## src/rtl/mem_wait_ctrl.sv

```systemverilog
// Memory-access stage responder: turns an RV32 load/store into a word-aligned
// bus transaction and holds memWait to the stage clock until the bus finishes.
module mem_wait_ctrl #(
  parameter int unsigned TIMEOUT = 255
) (
  input  logic        CLK,
  input  logic        RST,
  input  logic        CLK_MA,
  input  logic        rwmem,
  input  logic        we,
  input  logic [2:0]  funct3,
  input  logic [31:0] addr,
  input  logic [31:0] wdata,
  output logic        mem_req,
  output logic        mem_we,
  output logic [31:0] mem_addr,
  output logic [3:0]  mem_wstrb,
  output logic [31:0] mem_wdata,
  input  logic        mem_ack,
  input  logic [31:0] mem_rdata,
  output logic        memWait,
  output logic [31:0] rdata,
  output logic        rdata_valid,
  output logic        err_misalign,
  output logic        err_timeout
);

  typedef enum logic [1:0] {IDLE, REQ, DONE, ERR} state_t;

  // access attributes still needed after start, for load extract
  typedef struct packed {
    logic       we;
    logic [2:0] f3;
    logic [1:0] a;
  } acc_t;

  localparam logic [7:0] CNT_LAST = 8'(TIMEOUT - 1);

  state_t      state, state_nx;
  acc_t        acc_q;
  logic        ma_q;
  logic [7:0]  cnt;
  logic        start, illegal, misal, bad, expire;
  logic [3:0]  strb_nx;
  logic [31:0] wd_nx, rd_sh, ld_val;

  assign start   = CLK_MA & ~ma_q & rwmem & (state == IDLE);
  assign illegal = we ? (funct3[2] | (funct3 == 3'b011))
                      : ((funct3 == 3'b011) | (funct3 == 3'b110) | (funct3 == 3'b111));
  assign misal   = ((funct3[1:0] == 2'b01) & addr[0]) |
                   ((funct3[1:0] == 2'b10) & (addr[1:0] != 2'b00));
  assign bad     = illegal | misal;
  assign expire  = (state == REQ) & ~mem_ack & (cnt == CNT_LAST);

  always_comb begin
    state_nx = state;
    case (state)
      IDLE:    if (start) state_nx = bad ? ERR : REQ;
      REQ:     if (mem_ack) state_nx = DONE;
               else if (cnt == CNT_LAST) state_nx = ERR;
      DONE:    state_nx = IDLE;
      default: state_nx = IDLE;
    endcase
  end

  always_comb begin
    strb_nx = 4'b0000;
    wd_nx   = 32'h0;
    if (we) begin
      case (funct3[1:0])
        2'b00:   begin wd_nx = {4{wdata[7:0]}};  strb_nx = 4'b0001 << addr[1:0]; end
        2'b01:   begin wd_nx = {2{wdata[15:0]}}; strb_nx = addr[1] ? 4'b1100 : 4'b0011; end
        default: begin wd_nx = wdata;            strb_nx = 4'b1111; end
      endcase
    end
  end

  assign rd_sh = mem_rdata >> {acc_q.a, 3'b000};
  always_comb begin
    ld_val = mem_rdata;
    case (acc_q.f3)
      3'b000:  ld_val = {{24{rd_sh[7]}}, rd_sh[7:0]};
      3'b001:  ld_val = acc_q.a[1] ? {{16{mem_rdata[31]}}, mem_rdata[31:16]}
                                   : {{16{mem_rdata[15]}}, mem_rdata[15:0]};
      3'b100:  ld_val = {24'h0, rd_sh[7:0]};
      3'b101:  ld_val = acc_q.a[1] ? {16'h0, mem_rdata[31:16]} : {16'h0, mem_rdata[15:0]};
      default: ld_val = mem_rdata;
    endcase
  end

  always_ff @(posedge CLK) begin
    if (RST) begin
      state        <= IDLE;
      ma_q         <= 1'b0;
      cnt          <= 8'h0;
      acc_q        <= '0;
      mem_we       <= 1'b0;
      mem_addr     <= 32'h0;
      mem_wstrb    <= 4'h0;
      mem_wdata    <= 32'h0;
      rdata        <= 32'h0;
      err_misalign <= 1'b0;
      err_timeout  <= 1'b0;
    end else begin
      state <= state_nx;
      ma_q  <= CLK_MA;
      cnt   <= (state == REQ) ? cnt + 8'h1 : 8'h0;
      if (start && !bad) begin
        acc_q     <= '{we: we, f3: funct3, a: addr[1:0]};
        mem_we    <= we;
        mem_addr  <= {addr[31:2], 2'b00};
        mem_wstrb <= strb_nx;
        mem_wdata <= wd_nx;
      end
      if (state == REQ && mem_ack && !acc_q.we) rdata <= ld_val;
      if (start && bad) err_misalign <= 1'b1;
      if (expire) err_timeout <= 1'b1;
    end
  end

  // bus request and stall are the same window: every REQ cycle
  assign mem_req     = (state == REQ);
  assign memWait     = (state == REQ);
  assign rdata_valid = (state == DONE) & ~acc_q.we;

endmodule

```

## config.mk

```make
export PLATFORM = asap7
export DESIGN_NAME = mem_wait_ctrl
export DESIGN_NICKNAME = d
export VERILOG_FILES = /design/src/rtl/mem_wait_ctrl.sv
export SDC_FILE = /design/constraint.sdc
export NUM_CORES = 1
export LEC_CHECK = 0
export ABC_AREA = 1
export BUFFER_PORTS_ARGS = -buffer_cell BUFx4_ASAP7_75t_R
export CORE_ASPECT_RATIO = 1.25
export CORE_MARGIN = 1
export CORE_UTILIZATION = 47
export CORNER = WC
export DETAILED_ROUTE_END_ITERATION = 10
export PLACE_DENSITY = 0.73
export SLEW_MARGIN = 0
export SYNTH_ARGS = -nofsm -noshare
export SYNTH_HDL_FRONTEND = slang
export SYNTH_SLANG_ARGS = --single-unit
```

## constraint.sdc

```tcl
# times in ps, capacitances in fF
create_clock -name CLK -period 400 [get_ports CLK]
set_clock_uncertainty 10 [all_clocks]
set_input_delay 40 -clock CLK [delete_from_list [all_inputs] [get_ports CLK]]
set_output_delay 40 -clock CLK [all_outputs]
set_load 1 [all_outputs]
```

## After elaboration in Yosys (flattened, before gate mapping)

Index checks and enable logic that the tools add are counted.

- Bits in registers: 117
- Bits of input ports: 105
- Output and inout bits: 106
- Logic and storage cells: 71

- Add/sub/neg operators: 1
- Eq/ne operators: 13
- Shift operators: 2
- Muxes and demuxes: 14
- Bitwise gates (word level): 17
- Reduce and logical (&&, ||, !) cells: 12

Operators by type and width:

| kind | count |
|---|---|
| $pmux 32 s4 | 1 |
| $mux 32 | 2 |
| $pmux 32 s2 | 1 |
| $shr 32x5->8 | 1 |
| $mux 16 | 1 |
| $eq 3x3->1 const B | 4 |
| $add 8x1->8 const B | 1 |
| $and 1x1->1 | 8 |
| $eq 8x8->1 const B | 1 |
| $mux 2 | 4 |
| $mux 4 | 2 |
| $pmux 4 s2 | 1 |
| $or 1x1->1 | 5 |
| $eq 2x1->1 const B | 2 |
| $eq 2x2->1 const B | 2 |
| $logic_and 1x1->1 | 4 |
| $logic_not 2->1 | 2 |
| $not 1->1 | 4 |
| $pmux 2 s2 | 1 |
| $shl 1x2->4 const A | 1 |
| $eq 3x1->1 const B | 1 |
| $eq 3x2->1 const B | 1 |
| $logic_not 3->1 | 1 |
| $ne 3x2->1 const B | 1 |
| other kinds (6) | 7 |

## Depth between registers and ports, before layout

Gate-level depths: netlist of the first run.

- Depth in word-level cells: 8
- Mapped depth: 8

## Worst setup path after synthesis of the first run

No wires, ideal clock.

- Path kind: reg2reg
- From: register acc_q[0] (netlist bit)
- To: register rdata[21]
- Arrival time: 357.1 ps
- Required time: 360.0 ps
- Setup slack: 2.9 ps
- Cell stages (with the launch flop): 8
- Buffers on the path: 1
- Clock period less this slack: 397.1 ps
- Cells stage by stage: DFFHQNx1 INVx1 NAND2x1 NAND2x1 AOI21x1 NOR2x1 BUFx3 AOI21x1

- Longest elaborated chain between the ends: 2

RTL lines:

| element | line | source |
|---|---|---|
| start: declaration | 40 | `acc_t acc_q;` |
| start signal: assignment | 109 | `acc_q <= '{we: we, f3: funct3, a: addr[1:0]};` |
| $shr 32x5->8 | 78 | `assign rd_sh = mem_rdata >> {acc_q.a, 3'b000};` |
| $pmux 32 s4 | 81 | `case (acc_q.f3)` |
| end signal: assignment | 115 | `if (state == REQ && mem_ack && !acc_q.we) rdata <= ld_val;` |
| end: declaration | 22 | `output logic [31:0] rdata,` |

No other way between the ends.
A chain may end at the register's enable or synchronous reset.

## Final worst setup path of the first run

- From: register acc_q[1] (netlist bit)
- To: register rdata[3]

- Longest elaborated chain between the ends: 2
- Elaborated cells between the ends (all ways): 4

RTL lines:

| element | line |
|---|---|
| $shr 32x5->8, or another cell as far along | 78 |
| $pmux 32 s4 * | 81 |

Every way passes the cells marked *; elsewhere a longest branch is shown, timed or not.

==> flow_results.org, run 1 <==
** Run status
- The run finished with clean final reports.

** Timing
- Number of setup violations in the final report :: 0
- Share of the cycle needed by the critical path after routing :: between 90% and 100%
- For the finished layout, the period the worst path requires is about 400 ps.
- Tightest Pin Transition :: around 220 ps
- The worst pin sits at a relative slew slack of 31.0%.
- Based on the critical path, the design can be clocked at up to about 2500 MHz.
- Final setup slack of the worst path :: 2.57 ps
- Hold timing on the final database bottoms out at a slack of about 6.7 ps.
- Number of slew-limit violations in the final report :: 0
- Setup repair after global routing could not meet its margin everywhere.
- Hold Vio Cnt, Final :: 0

** Worst setup path
- Crit path capture type :: register
- Length in cells of the worst reg-to-reg path :: 7
- Startpoint type of the worst setup path :: register
- At the worst endpoint, the required time is a little under 500 ps.
- The setup check on the worst reg-to-reg path leaves a slack of 3 ps.
- Worst reg2reg endpoint :: rdata[3]$_SDFFE_PP0P_
- Signal arrival time at the worst endpoint :: between 400 and 500 ps
- The worst setup path is of the register to register kind.
- Of all nets on the critical path, the largest fanout is 12.
- Crit Reg-Reg Startpoint :: acc_q[1]$_SDFFE_PP0P_

** Global routing
- For this run the aggregate overflow at the end of global routing stands at 0.
- First-pass GRT wire length :: around 4 mm
- Entering global routing, the biggest net connects approximately 40 pins.
- Total GRT Usage :: about 11%
- The number of global-route vias before repair came to between 8000 and 9000.

** Synthesis
- Warnings from Yosys :: 1
- Summed instance area of the synthesized netlist :: approximately 100 µm²
- Averaged over all synthesized cells, the footprint is roughly 0.12 µm².
- Portion of the post-synthesis area used by sequential elements :: about a third
- The number of different library cells used by synthesis comes to 26.
- Number of storage elements in the synthesis netlist :: approximately 120
- Synthesis produced a netlist whose cell count is 850.

** Clocking
- TritonCTS built the clock tree.
- In this run the number of H-tree levels came out at 4.
- After clock tree synthesis, the clock-pin slew on the worst setup and hold paths is between 20 and 25 ps.
- Clock tree synthesis selected as its root buffer the cell BUFx4.
- Number of sinks driven by the clock tree :: 117
- The later pin in the worst-skew pair is clocked with a latency of approximately 120 ps.
- Deepest clock path buffer count :: 2
- CTS Buf Count :: 17

** Placed design
- At the placement stage, the worst setup path has a slack of 33.4 ps.
- Final RePlAce weighted congestion :: ~0.59
- Buffers placed on the I/O ports in this run total 208.
- Instance area at placement :: about 120 µm²
- Half-perimeter wire length after detailed placement :: 1.70 mm

** Layout
- Storage cell area :: approximately 34 µm²
- The library cell used most frequently in the layout, excluding fill and tap cells, is BUFx4.
- The net count of the finished layout is 1347.
- The number of antenna diodes in the final layout is 0.
- Combined area of the multi-input logic cells :: between 50 and 60 µm²
- The top cell types in the final layout, fill and taps aside, are BUFx4 (208), BUFx2 (196), NAND2x1 (180).
- Layout-stage area growth over the synthesis result :: 45.7%
- The finished cells cover ~140 µm².
- After filler insertion, the fill cell instance count of the layout stands at 1071.
- Proportion of layout cells with a drive suffix above 1 :: a little over two fifths

** Route
- Antenna violation net count after detailed routing :: 0
- After detailed routing, the number of remaining DRC violations is 0.
- Per-cell via count in the routed design :: 6.07
- After the first detailed-routing iteration, the DRC count stood at 126.
- After detailed routing, the average wire length per cell comes to about 1.8 µm.
- Total routed wirelength :: 2.41 mm
- Number of vias in the routed layout :: ~8300
- The first TritonRoute pass finished after 4 iterations.

** Min path
- WHS Path Cells :: 4
- The worst hold path begins at funct3[1].
- The tightest min-delay check is of the primary input to register type.
- Hold Path End :: acc_q[3]$_SDFFE_PP0P_

** Floorplan
- The die is roughly 18 µm tall.
- Core Region :: slightly above 200 µm²
- The die is about 15 µm wide.
- In this run the count of I/O pins placed on the die edge is about 210.
- Overall die area :: about 270 µm²
- Row generation in the floorplan step produced 59 rows.
- Starting utilization of the core area :: a little under half

** Power and ir drop
- Static leakage :: approximately 2.2 µW
- For this design the ratio of total power to cell area is slightly below 6000 mW/mm².
- Highest ir drop seen on vdd :: ~3.6 mV
- Summing internal, switching and leakage power gives between 800 and 900 µW.

** Flow run
- Maximum capacitance violations :: 0
cells by family (layout without fill, tap and decap cells):
kind of cell	after synthesis	count (layout)	share of synthesized area [%]
compound gates	252	252	28.4
other cells	1	2	0.0445
flops	117	117	34.7
simple gates	281	281	25.6
buf+inv	199	602	11.2
critical path, cell delays in order, from the launching register on:
cell	delay, ps
DFFHQNx1	86
INVx1	91
BUFx2	62
AO21x1	30
AOI22x1	17
BUFx2	36
AOI21x1	16
BUFx2	28
worst max path at each step:
stage | startpoint | end | slack, ps | depth (start not counted)
after floorplan | acc_q[0]$_SDFFE_PP0P_ | rdata[21]$_SDFFE_PP0P_ | 3 | 7
after global placement | funct3[1] | mem_addr[7]$_SDFFE_PP0P_ | 38 | 8
after detailed placement | funct3[1] | mem_addr[13]$_SDFFE_PP0P_ | 33 | 8
after CTS | state[0]$_SDFFE_PP0P_ | acc_q[4]$_SDFFE_PP0P_ | 2 | 8
after global routing | acc_q[1]$_SDFFE_PP0P_ | rdata[3]$_SDFFE_PP0P_ | -12 | 7
final | acc_q[1]$_SDFFE_PP0P_ | rdata[3]$_SDFFE_PP0P_ | 3 | 7
power breakdown:
| group | switching [µW] | internal, µW |
|---|---|---|
| Clock | 120 | 301 |
| Sequential | 3.79 | 285 |
| Combinational | 64.6 | 76.3 |
| Total | 189 | 662 |
cell type report:
| class | instances | share of cell area (%) |
|---|---|---|
| multi-input cells | 533 | 37.3 |
| repair buffers | 426 | 26.9 |
| flip-flops and latches | 117 | 23.8 |
| clock buffers | 28 | 4.94 |
| inverters | 145 | 4.48 |
| well taps | 118 | 2.40 |
| clock inverters | 3 | 0.173 |
| tie cells | 2 | 0.0611 |
per-stage QoR:
stage          TNS (ps)  instances  utilization, %
4_1_cts               0       1367            69.1
3_3_place_gp          0       1155            59.1
6_report              0       1372            69.6
5_1_grt           -40.5       1372            69.6
3_5_place_dp          0       1155            59.1
2_1_floorplan         0        851               -
sequential cells by signal, indices dropped and copies added (netlist names), 2 cells and up:
name and cells:
mem_wdata 32, rdata 32, mem_addr 30, cnt 8, acc_q 6, mem_wstrb 4, state 2
layer usage:
| layer | vias to the layer above | GRT usage (%) | routed length (µm) |
|---|---|---|---|
| M6 | 0 | 0 | 0 |
| M7 | - | 0 | 0 |
| M2 | 4341 | 21.9 | 825 |
| M3 | 445 | 24.2 | 1240 |
| M5 | 0 | 3.25 | 88 |
| M1 | 3434 | - | - |
| M4 | 114 | 4.58 | 246 |
timing repair:
action	in CTS	in global routing
cloned	0	2
setup endpoints to repair	2	97
setup buffers	1	2
pin swaps	0	3
hold buffers	181	1
endpoints found under the hold margin	91	1
resized for setup	2	16
Yosys cell counts:
cell type	number	area share (%)
BUFx2	34	2.5
AND4x1	2	0.21
AND3x1	8	0.71
AO21x1	54	4.8
NAND2x1	182	16
TIELOx1	1	0.045
AOI211x1	1	0.18
BUFx6f	7	1.0
NOR2x1	35	3.1
NAND3x1	5	0.82
AOI21x1	136	16
BUFx3	12	1.1
BUFx4f	1	0.12
OR4x1	3	0.31
OAI21x1	21	2.5
AOI22x1	8	1.2
OA21x2	29	3.0
OR2x2	1	0.089
NAND2x2	1	0.15
INVx1	144	6.4
DFFHQNx1	117	35
INVx2	1	0.059
AOI221x1	3	0.62
AND2x2	42	3.7
NOR3x1	1	0.16
OR3x1	1	0.089
No activity file was read; power rests on OpenSTA's default activity.
==> run 2, diff against run 1 <==
Settings changed: MAX_ROUTING_LAYER from default to M5.
==> run 2 against run 1 <==
Cell area fell by 2.1%. Wire length rose by 0.54%. Sequential power barely moved. Global-route usage rose by 3.4 points. Core utilization fell by 1.5 points. Sequential cell count did not move. Worst hold slack improved by 0.35 ps. Register-to-register slack improved by 2 ps. Combinational power fell by 3%. Via count fell by 1.8%. Die area did not move. Critical endpoint is now rdata[13]$_SDFFE_PP0P_. Largest cell class unchanged. Largest power group unchanged.
==> flow_results.org, run 2 (synthesized netlist as in run 1, its figures left out) <==
** Route
- Before antenna repair, the detailed router went through 3 iterations.
- Length of routed M3 wiring :: between 1 and 1.5 mm
- Detailed router's first-iteration violation count :: ~110
- Routed length per placed instance :: approximately 1.8 µm
- Length of routed M4 wiring :: 246 µm
- Number of vias in the routed layout :: between 8000 and 9000
- After detailed routing, the number of vias per cell comes to 6.09.
- Total routed wirelength :: around 2.4 mm
- Antenna violation net count after detailed routing :: 0
- M2 Wirelength :: between 800 and 900 µm
- Number of DRC violations after detailed routing :: 0

** Clocking
- At the later pin of the worst-skew pair, clock insertion delay measures between 100 and 150 ps.
- The tree is rooted in a BUFx4.
- The H-tree was split into 4 levels.
- TritonCTS built the clock tree.
- The clock passes through at most 2 buffers.
- Clock tree synthesis found a total of between 100 and 150 sinks.
- After clock tree synthesis, the clock-pin slew on the worst setup and hold paths is ~21 ps.
- CTS Buf Count :: 17

** Timing
- Hold Vio Cnt, Final :: 0
- Setup violations remaining at the end of the flow were counted as 0.
- Measured against its own limit, the worst slew margin works out to a little under half.
- Tightest Pin Transition :: 171 ps
- Setup repair after global routing could not meet its margin everywhere.
- The final critical path takes up a little over nine tenths of the cycle.
- After layout, the minimum clock period comes to just under 400 ps.
- Achievable frequency :: roughly 2500 MHz
- Number of slew-limit violations in the final report :: 0
- The tightest hold path in the finished design has a slack of 7.00 ps.

** Layout
- Number of diodes :: 0
- Final cell area excluding filler cells :: approximately 140 µm²
- Layout fillers :: around 1100
- Highest-count cells in the layout ignoring fill and taps :: BUFx4 (207), NAND2x1 (181), BUFx2 (173)
- Layout-stage area growth over the synthesis result :: 42.6%
- Regs by FF count :: mem_wdata (32), rdata (32), mem_addr (30)
- Cells with a size suffix above 1 make up approximately two fifths of the layout.
- Leaving out fill and tap cells, the most frequent cell in the layout is BUFx4.
- Storage cell area :: 34.1 µm²
- In the final layout, the multi-input gates occupy 53.2 µm².
- The net count of the finished layout is 1320.

** Worst setup path
- For this design, the slowest cell found on the critical path is DFFHQNx1.
- In this run the number of cells on the critical path is 8.
- In this design, the stage delay of the slowest critical-path cell is 84 ps.
- Startpoint type of the worst setup path :: register
- Data on the critical path arrives at its endpoint at between 400 and 500 ps.
- The critical path is of the register to register type.
- For the worst flop-to-flop path, the logic depth is 8.
- The number of buffers and inverters on the critical path is 4.
- The critical path goes through INVx1 > NAND2x2 > NOR2x1 > INVx2 > BUFx10 > AOI221x1 > BUFx2 > AOI21x1.
- Dominant delay contributor by cell family on the critical path :: buffers and inverters
- STA classifies the critical path endpoint as a register.
- At the worst endpoint, the required time is between 400 and 500 ps.
- Largest fanout on the critical path :: 40

** Global routing
- Vias in the first global route :: 8081
- Entering global routing, the biggest net connects a little over 40 pins.
- Summed over all layers, the global routing overflow is 0.
- Global routing consumed, over all layers together, 14.5% of the routing resources.
- The first global-routing pass estimated ~3.9 mm of wire.

** Run status
- The run finished with clean final reports.

** Power and ir drop
- Power density cells :: 5840 mW/mm²
- In this run the static leakage power is 2.07 µW.
- The worst-case IR drop observed on VDD is just under 3 mV.

** Floorplan
- Overall die height :: approximately 18 µm
- Number of placement rows :: a little under 60
- The core region is between 200 and 250 µm².
- The die covers 271 µm².
- Ports placed on the boundary :: 211
- From left edge to right edge, the die measures 14.9 µm.
- The initial utilization of the core area, before any placement, comes to 47.8%.

** Placed design
- Instance area at placement :: approximately 120 µm²
- Half-perimeter wire length after detailed placement :: 1.73 mm
- The congestion estimate from routability-driven global placement came to 0.654.
- During placement, the flow inserted port buffers numbering ~210.

** Min path
- Worst hold path class :: primary input to register
- The worst hold path was traced through 4 stages.

** Flow run
- Maximum capacitance violations :: 0
## run 2: area by class of cell
class                           instances  share of cell area [%]
Multi-Input combinational cell        533                    37.9
Timing Repair Buffer                  399                    25.8
Sequential cell                       117                    24.3
Inverter                              145                    4.56
Clock buffer                           27                    4.54
Tap cell                              118                    2.46
Clock inverter                          4                   0.270
Tie cell                                2                  0.0624
## run 2: timing repair
| item | CTS | global route |
|---|---|---|
| endpoints found under the hold margin | 92 | 1 |
| setup buffers | 1 | 0 |
| resized for setup | 2 | 6 |
| pin swaps | 1 | 0 |
| hold buffers | 156 | 1 |
| setup endpoints to repair | 2 | 55 |
## run 2: path summary, 6_finish.rpt
check / start / endpoint / slack [ps]
setup / recovery: state[0]$_SDFFE_PP0P_ / rdata[13]$_SDFFE_PP0P_ / 5
hold / removal: rwmem / state[0]$_SDFFE_PP0P_ / 7
setup reg to reg: state[0]$_SDFFE_PP0P_ / rdata[13]$_SDFFE_PP0P_ / 5
hold reg to reg: err_timeout$_SDFFE_PP0P_ / err_timeout$_SDFFE_PP0P_ / 69
## run 2: where the power goes
group          leakage [µW]  switching [µW]  internal, µW
registers             0.298            3.65           285
logic                  1.63            63.5          73.1
clock network         0.141             121           270
## run 2: stage by stage
stage | util (%) | setup TNS [ps] | cells | total power (µW) | setup slack, ps
6_report | 68.2 | 0 | 1345 | 818 | 5.05
5_1_grt | 68.2 | -51.7 | 1345 | 837 | -7.21
4_1_cts | 68.0 | 0 | 1344 | 820 | 0.544
3_5_place_dp | 59.2 | 0 | 1157 | 414 | 26.6
3_3_place_gp | 59.2 | 0 | 1157 | 414 | 29.3
2_1_floorplan | - | 0 | 851 | 369 | 2.89
## run 2: worst min-delay path, cell delays in order
cell and delay [ps]:
BUFx4 35, AND4x1 25, AO21x1 34, OA21x2 26
## run 2: routing by layer
layer / up-vias / part of all wire (%) / track usage, %
M1: 3380 / - / -
M2: 4206 / 34 / 21.9
M3: 482 / 51 / 23.9
M4: 118 / 10 / 4.92
M5: 0 / 4.4 / 3.40
M6: 0 / 0 / -
M7: - / 0 / -
==> run 3, diff against run 2 <==
Settings changed: CELL_PAD_IN_SITES_DETAIL_PLACEMENT from default to 2, CELL_PAD_IN_SITES_GLOBAL_PLACEMENT from default to 2, CORE_UTILIZATION 47 to 29, CTS_CLUSTER_SIZE from default to 40, PLACE_DENSITY 0.73 to 0.74.
==> run 3 against run 2 <==
Die area increased by 54%. Combinational power increased by 5%. Clock-buffer cell count decreased by 2. Core utilization decreased by 25 points. Critical path type unchanged. Largest cell class unchanged.
==> flow_results.org, run 3 (synthesized netlist as in run 1, its figures left out) <==
** Floorplan
- The initial utilization of the core area, before any placement, comes to 29.6%.
- 211 I/O pins were placed.
- The floorplan step defined a core boundary enclosing around 330 µm².
- Number of placement rows :: 75
- The die is between 20 and 25 µm tall.
- DIE WIDTH :: roughly 18 µm
- The floorplan step defined a die boundary enclosing ~420 µm².

** Timing
- RSZ-0062 raised after global routing :: yes
- Adding up every negative setup slack in the final design gives 0 ps.
- For this run, the top clock speed supported by timing is between 2000 and 3000 MHz.
- The final critical path takes up 99.4% of the cycle.
- Tightest Pin Transition :: between 150 and 200 ps
- Number of setup violations in the final report :: 0
- Headroom to the max-slew limit came out at 39.7%.
- Shortest clock period the worst path allows after layout :: around 400 ps
- The number of pins with negative max-slew slack in the final report was 0.
- Hold Vio Cnt, Final :: 0

** Clocking
- The root buffer cell chosen for the clock tree is BUFx4.
- TritonCTS clock tree :: built
- The number of clock buffers added by TritonCTS is 17.
- Level count of the clock H-tree :: 4
- Number of sinks driven by the clock tree :: about 120
- At the later pin of the worst-skew pair, clock insertion delay measures about 120 ps.
- Clock-pin slew on the worst setup and hold paths :: around 22 ps
- Deepest clock path buffer count :: 2

** Route
- In this run, the number of DRC markers left after iteration 0 of detailed routing was 60.
- Number of vias in the routed layout :: between 8000 and 9000
- Per-cell via count in the routed design :: about 6
- The first detailed-routing pass took 3 iterations.
- Antenna violation net count after detailed routing :: 0
- Total routed wirelength :: between 3 and 4 mm
- For this run, design rule violations remaining after detail routing come to 0.
- Dividing the detail-routed wire length by the instance count gives between 2 and 2.5 µm.

** Global routing
- Global Route M4 Usage :: 3.47%
- Global routing used between 20% and 30% of the available M3 tracks.
- Global routing consumed, on the M2 layer, around 18% of the routing resources.
- First-pass GRT wire length :: between 4 and 5 mm
- Highest-utilization routing layer at the global route stage :: M3
- Maximum number of pins on one net before global-route repair :: between 40 and 50
- The number of global-route vias before repair came to 8702.
- Total GRT Usage :: 11.9%
- After global routing the overflow that remains totals 0.

** Worst setup path
- Worst path max stage delay :: between 80 and 90 ps
- List of cells traversed by the critical path :: BUFx3 > AND2x4 > NAND2x2 > INVx2 > NAND2x2 > BUFx3 > BUFx6f > NAND2x1 > AOI21x1
- At the worst endpoint, the arrival time is between 400 and 500 ps.
- In this design, the largest share of critical-path delay is due to buffers and inverters.
- Data on the critical path is required at its endpoint by approximately 480 ps.
- The worst setup path is launched from a register.
- In this run the number of cells on the critical path is 9.
- In this run the worst path has a maximum fanout of 8.
- Buffer and inverter count on the worst path :: 4
- The setup path with the least slack is of type register to register.
- Length in cells of the worst reg-to-reg path :: 9
- Critical-path top delay cell :: DFFHQNx1
- Crit path capture type :: register

** Flow run
- The tool flagged a number of max-cap violations equal to 0.

** Min path
- Counting instances, the worst hold path has a depth of 5.
- Worst hold path class :: primary input to register

** Layout
- Regs by FF count :: mem_wdata (32), rdata (32), mem_addr (30)
- Nets :: about 1300
- Proportion of layout cells with a drive suffix above 1 :: about 43%
- Relative to the synthesized area, the layout overhead comes to 46.7%.
- The library cells used most frequently in the layout, excluding fill and tap cells, are BUFx4 (206), NAND2x1 (176), BUFx2 (176).
- Share of the core filled with cells :: between 40% and 50%
- Leaving out fill and tap cells, the most frequent cell in the layout is BUFx4.
- Number of diodes :: 0
- The filler cells instantiated in the layout total about 2200.

** Power and ir drop
- Highest ir drop seen on vdd :: about 2.7 mV
- Static leakage :: roughly 2.2 µW
- Power density cells :: 5820 mW/mm²

** Placed design
- Final RePlAce weighted congestion :: just under 0.6
- Half-perimeter wire length after detailed placement :: about 2.2 mm
- The count of buffers added on input and output ports is between 200 and 250.

** Run status
- The flow ran to the end, and the final reports show no timing, DRC or antenna violations.
-- run 3: cell count changes in the layout (fill, tap and decap cells not counted), sizes merged --
cell / change
BUF: +12
INV: +3
-- run 3: area by class of cell --
cell class,count,area (µm²),area share (%)
Clock inverter,7,0.685,0.475
Multi-Input combinational cell,533,53.5,37.1
Tie cell,2,0.0875,0.0607
Inverter,145,6.42,4.45
Clock buffer,25,6.31,4.38
Timing Repair Buffer,413,38.7,26.8
Tap cell,150,4.37,3.03
Sequential cell,117,34.1,23.7
-- run 3: timing repair --
action / in CTS / in global routing
endpoints found under the setup margin: 2 / 69
pin swaps: 0 / 4
setup buffers: 1 / 9
resized for setup: 2 / 40
gates cloned: 0 / 3
hold buffers: 154 / 1
hold endpoints to repair: 93 / 1
-- run 3: path summary, 6_finish.rpt --
check / startpoint / end / slack, ps
max: state[0]$_SDFFE_PP0P_ / acc_q[0]$_SDFFE_PP0P_ / 2
min: addr[11] / mem_addr[11]$_SDFFE_PP0P_ / 7
max reg2reg: state[0]$_SDFFE_PP0P_ / acc_q[0]$_SDFFE_PP0P_ / 2
min reg2reg: err_timeout$_SDFFE_PP0P_ / err_timeout$_SDFFE_PP0P_ / 69
-- run 3: per-layer routing --
layer / up-vias / wire length, µm
M6: 0 / 0
M5: 0 / 86
M3: 349 / 1690
M1: 3409 / -
M4: 92 / 232
M7: - / 0
M2: 4452 / 1140
-- run 3: worst min-delay path, stage by stage --
cell	delay, ps
BUFx2	23
BUFx4	37
BUFx2	29
NAND2x1	18
AOI21x1	15
-- run 3: report_power, final --
part / internal (µW) / switching, µW / leakage [µW] / total, µW
Combinational: 75.9 / 67.5 / 1.71 / 145
Clock: 275 / 129 / 0.147 / 404
Sequential: 285 / 3.82 / 0.298 / 289
Total: 636 / 200 / 2.16 / 839
-- run 3: metrics by stage --
step	cells	hold WS [ps]	power, µW	cell area (µm²)	worst slack, ps
detailed placement	1193	70.3	418	123	11.7
finish	1392	7.11	839	144	2.44
floorplan	851	38.9	369	98.3	2.89
global placement	1193	69.0	417	123	19.4
global route	1392	1.36	862	144	-8.59
CTS	1379	0.177	841	141	-4.12
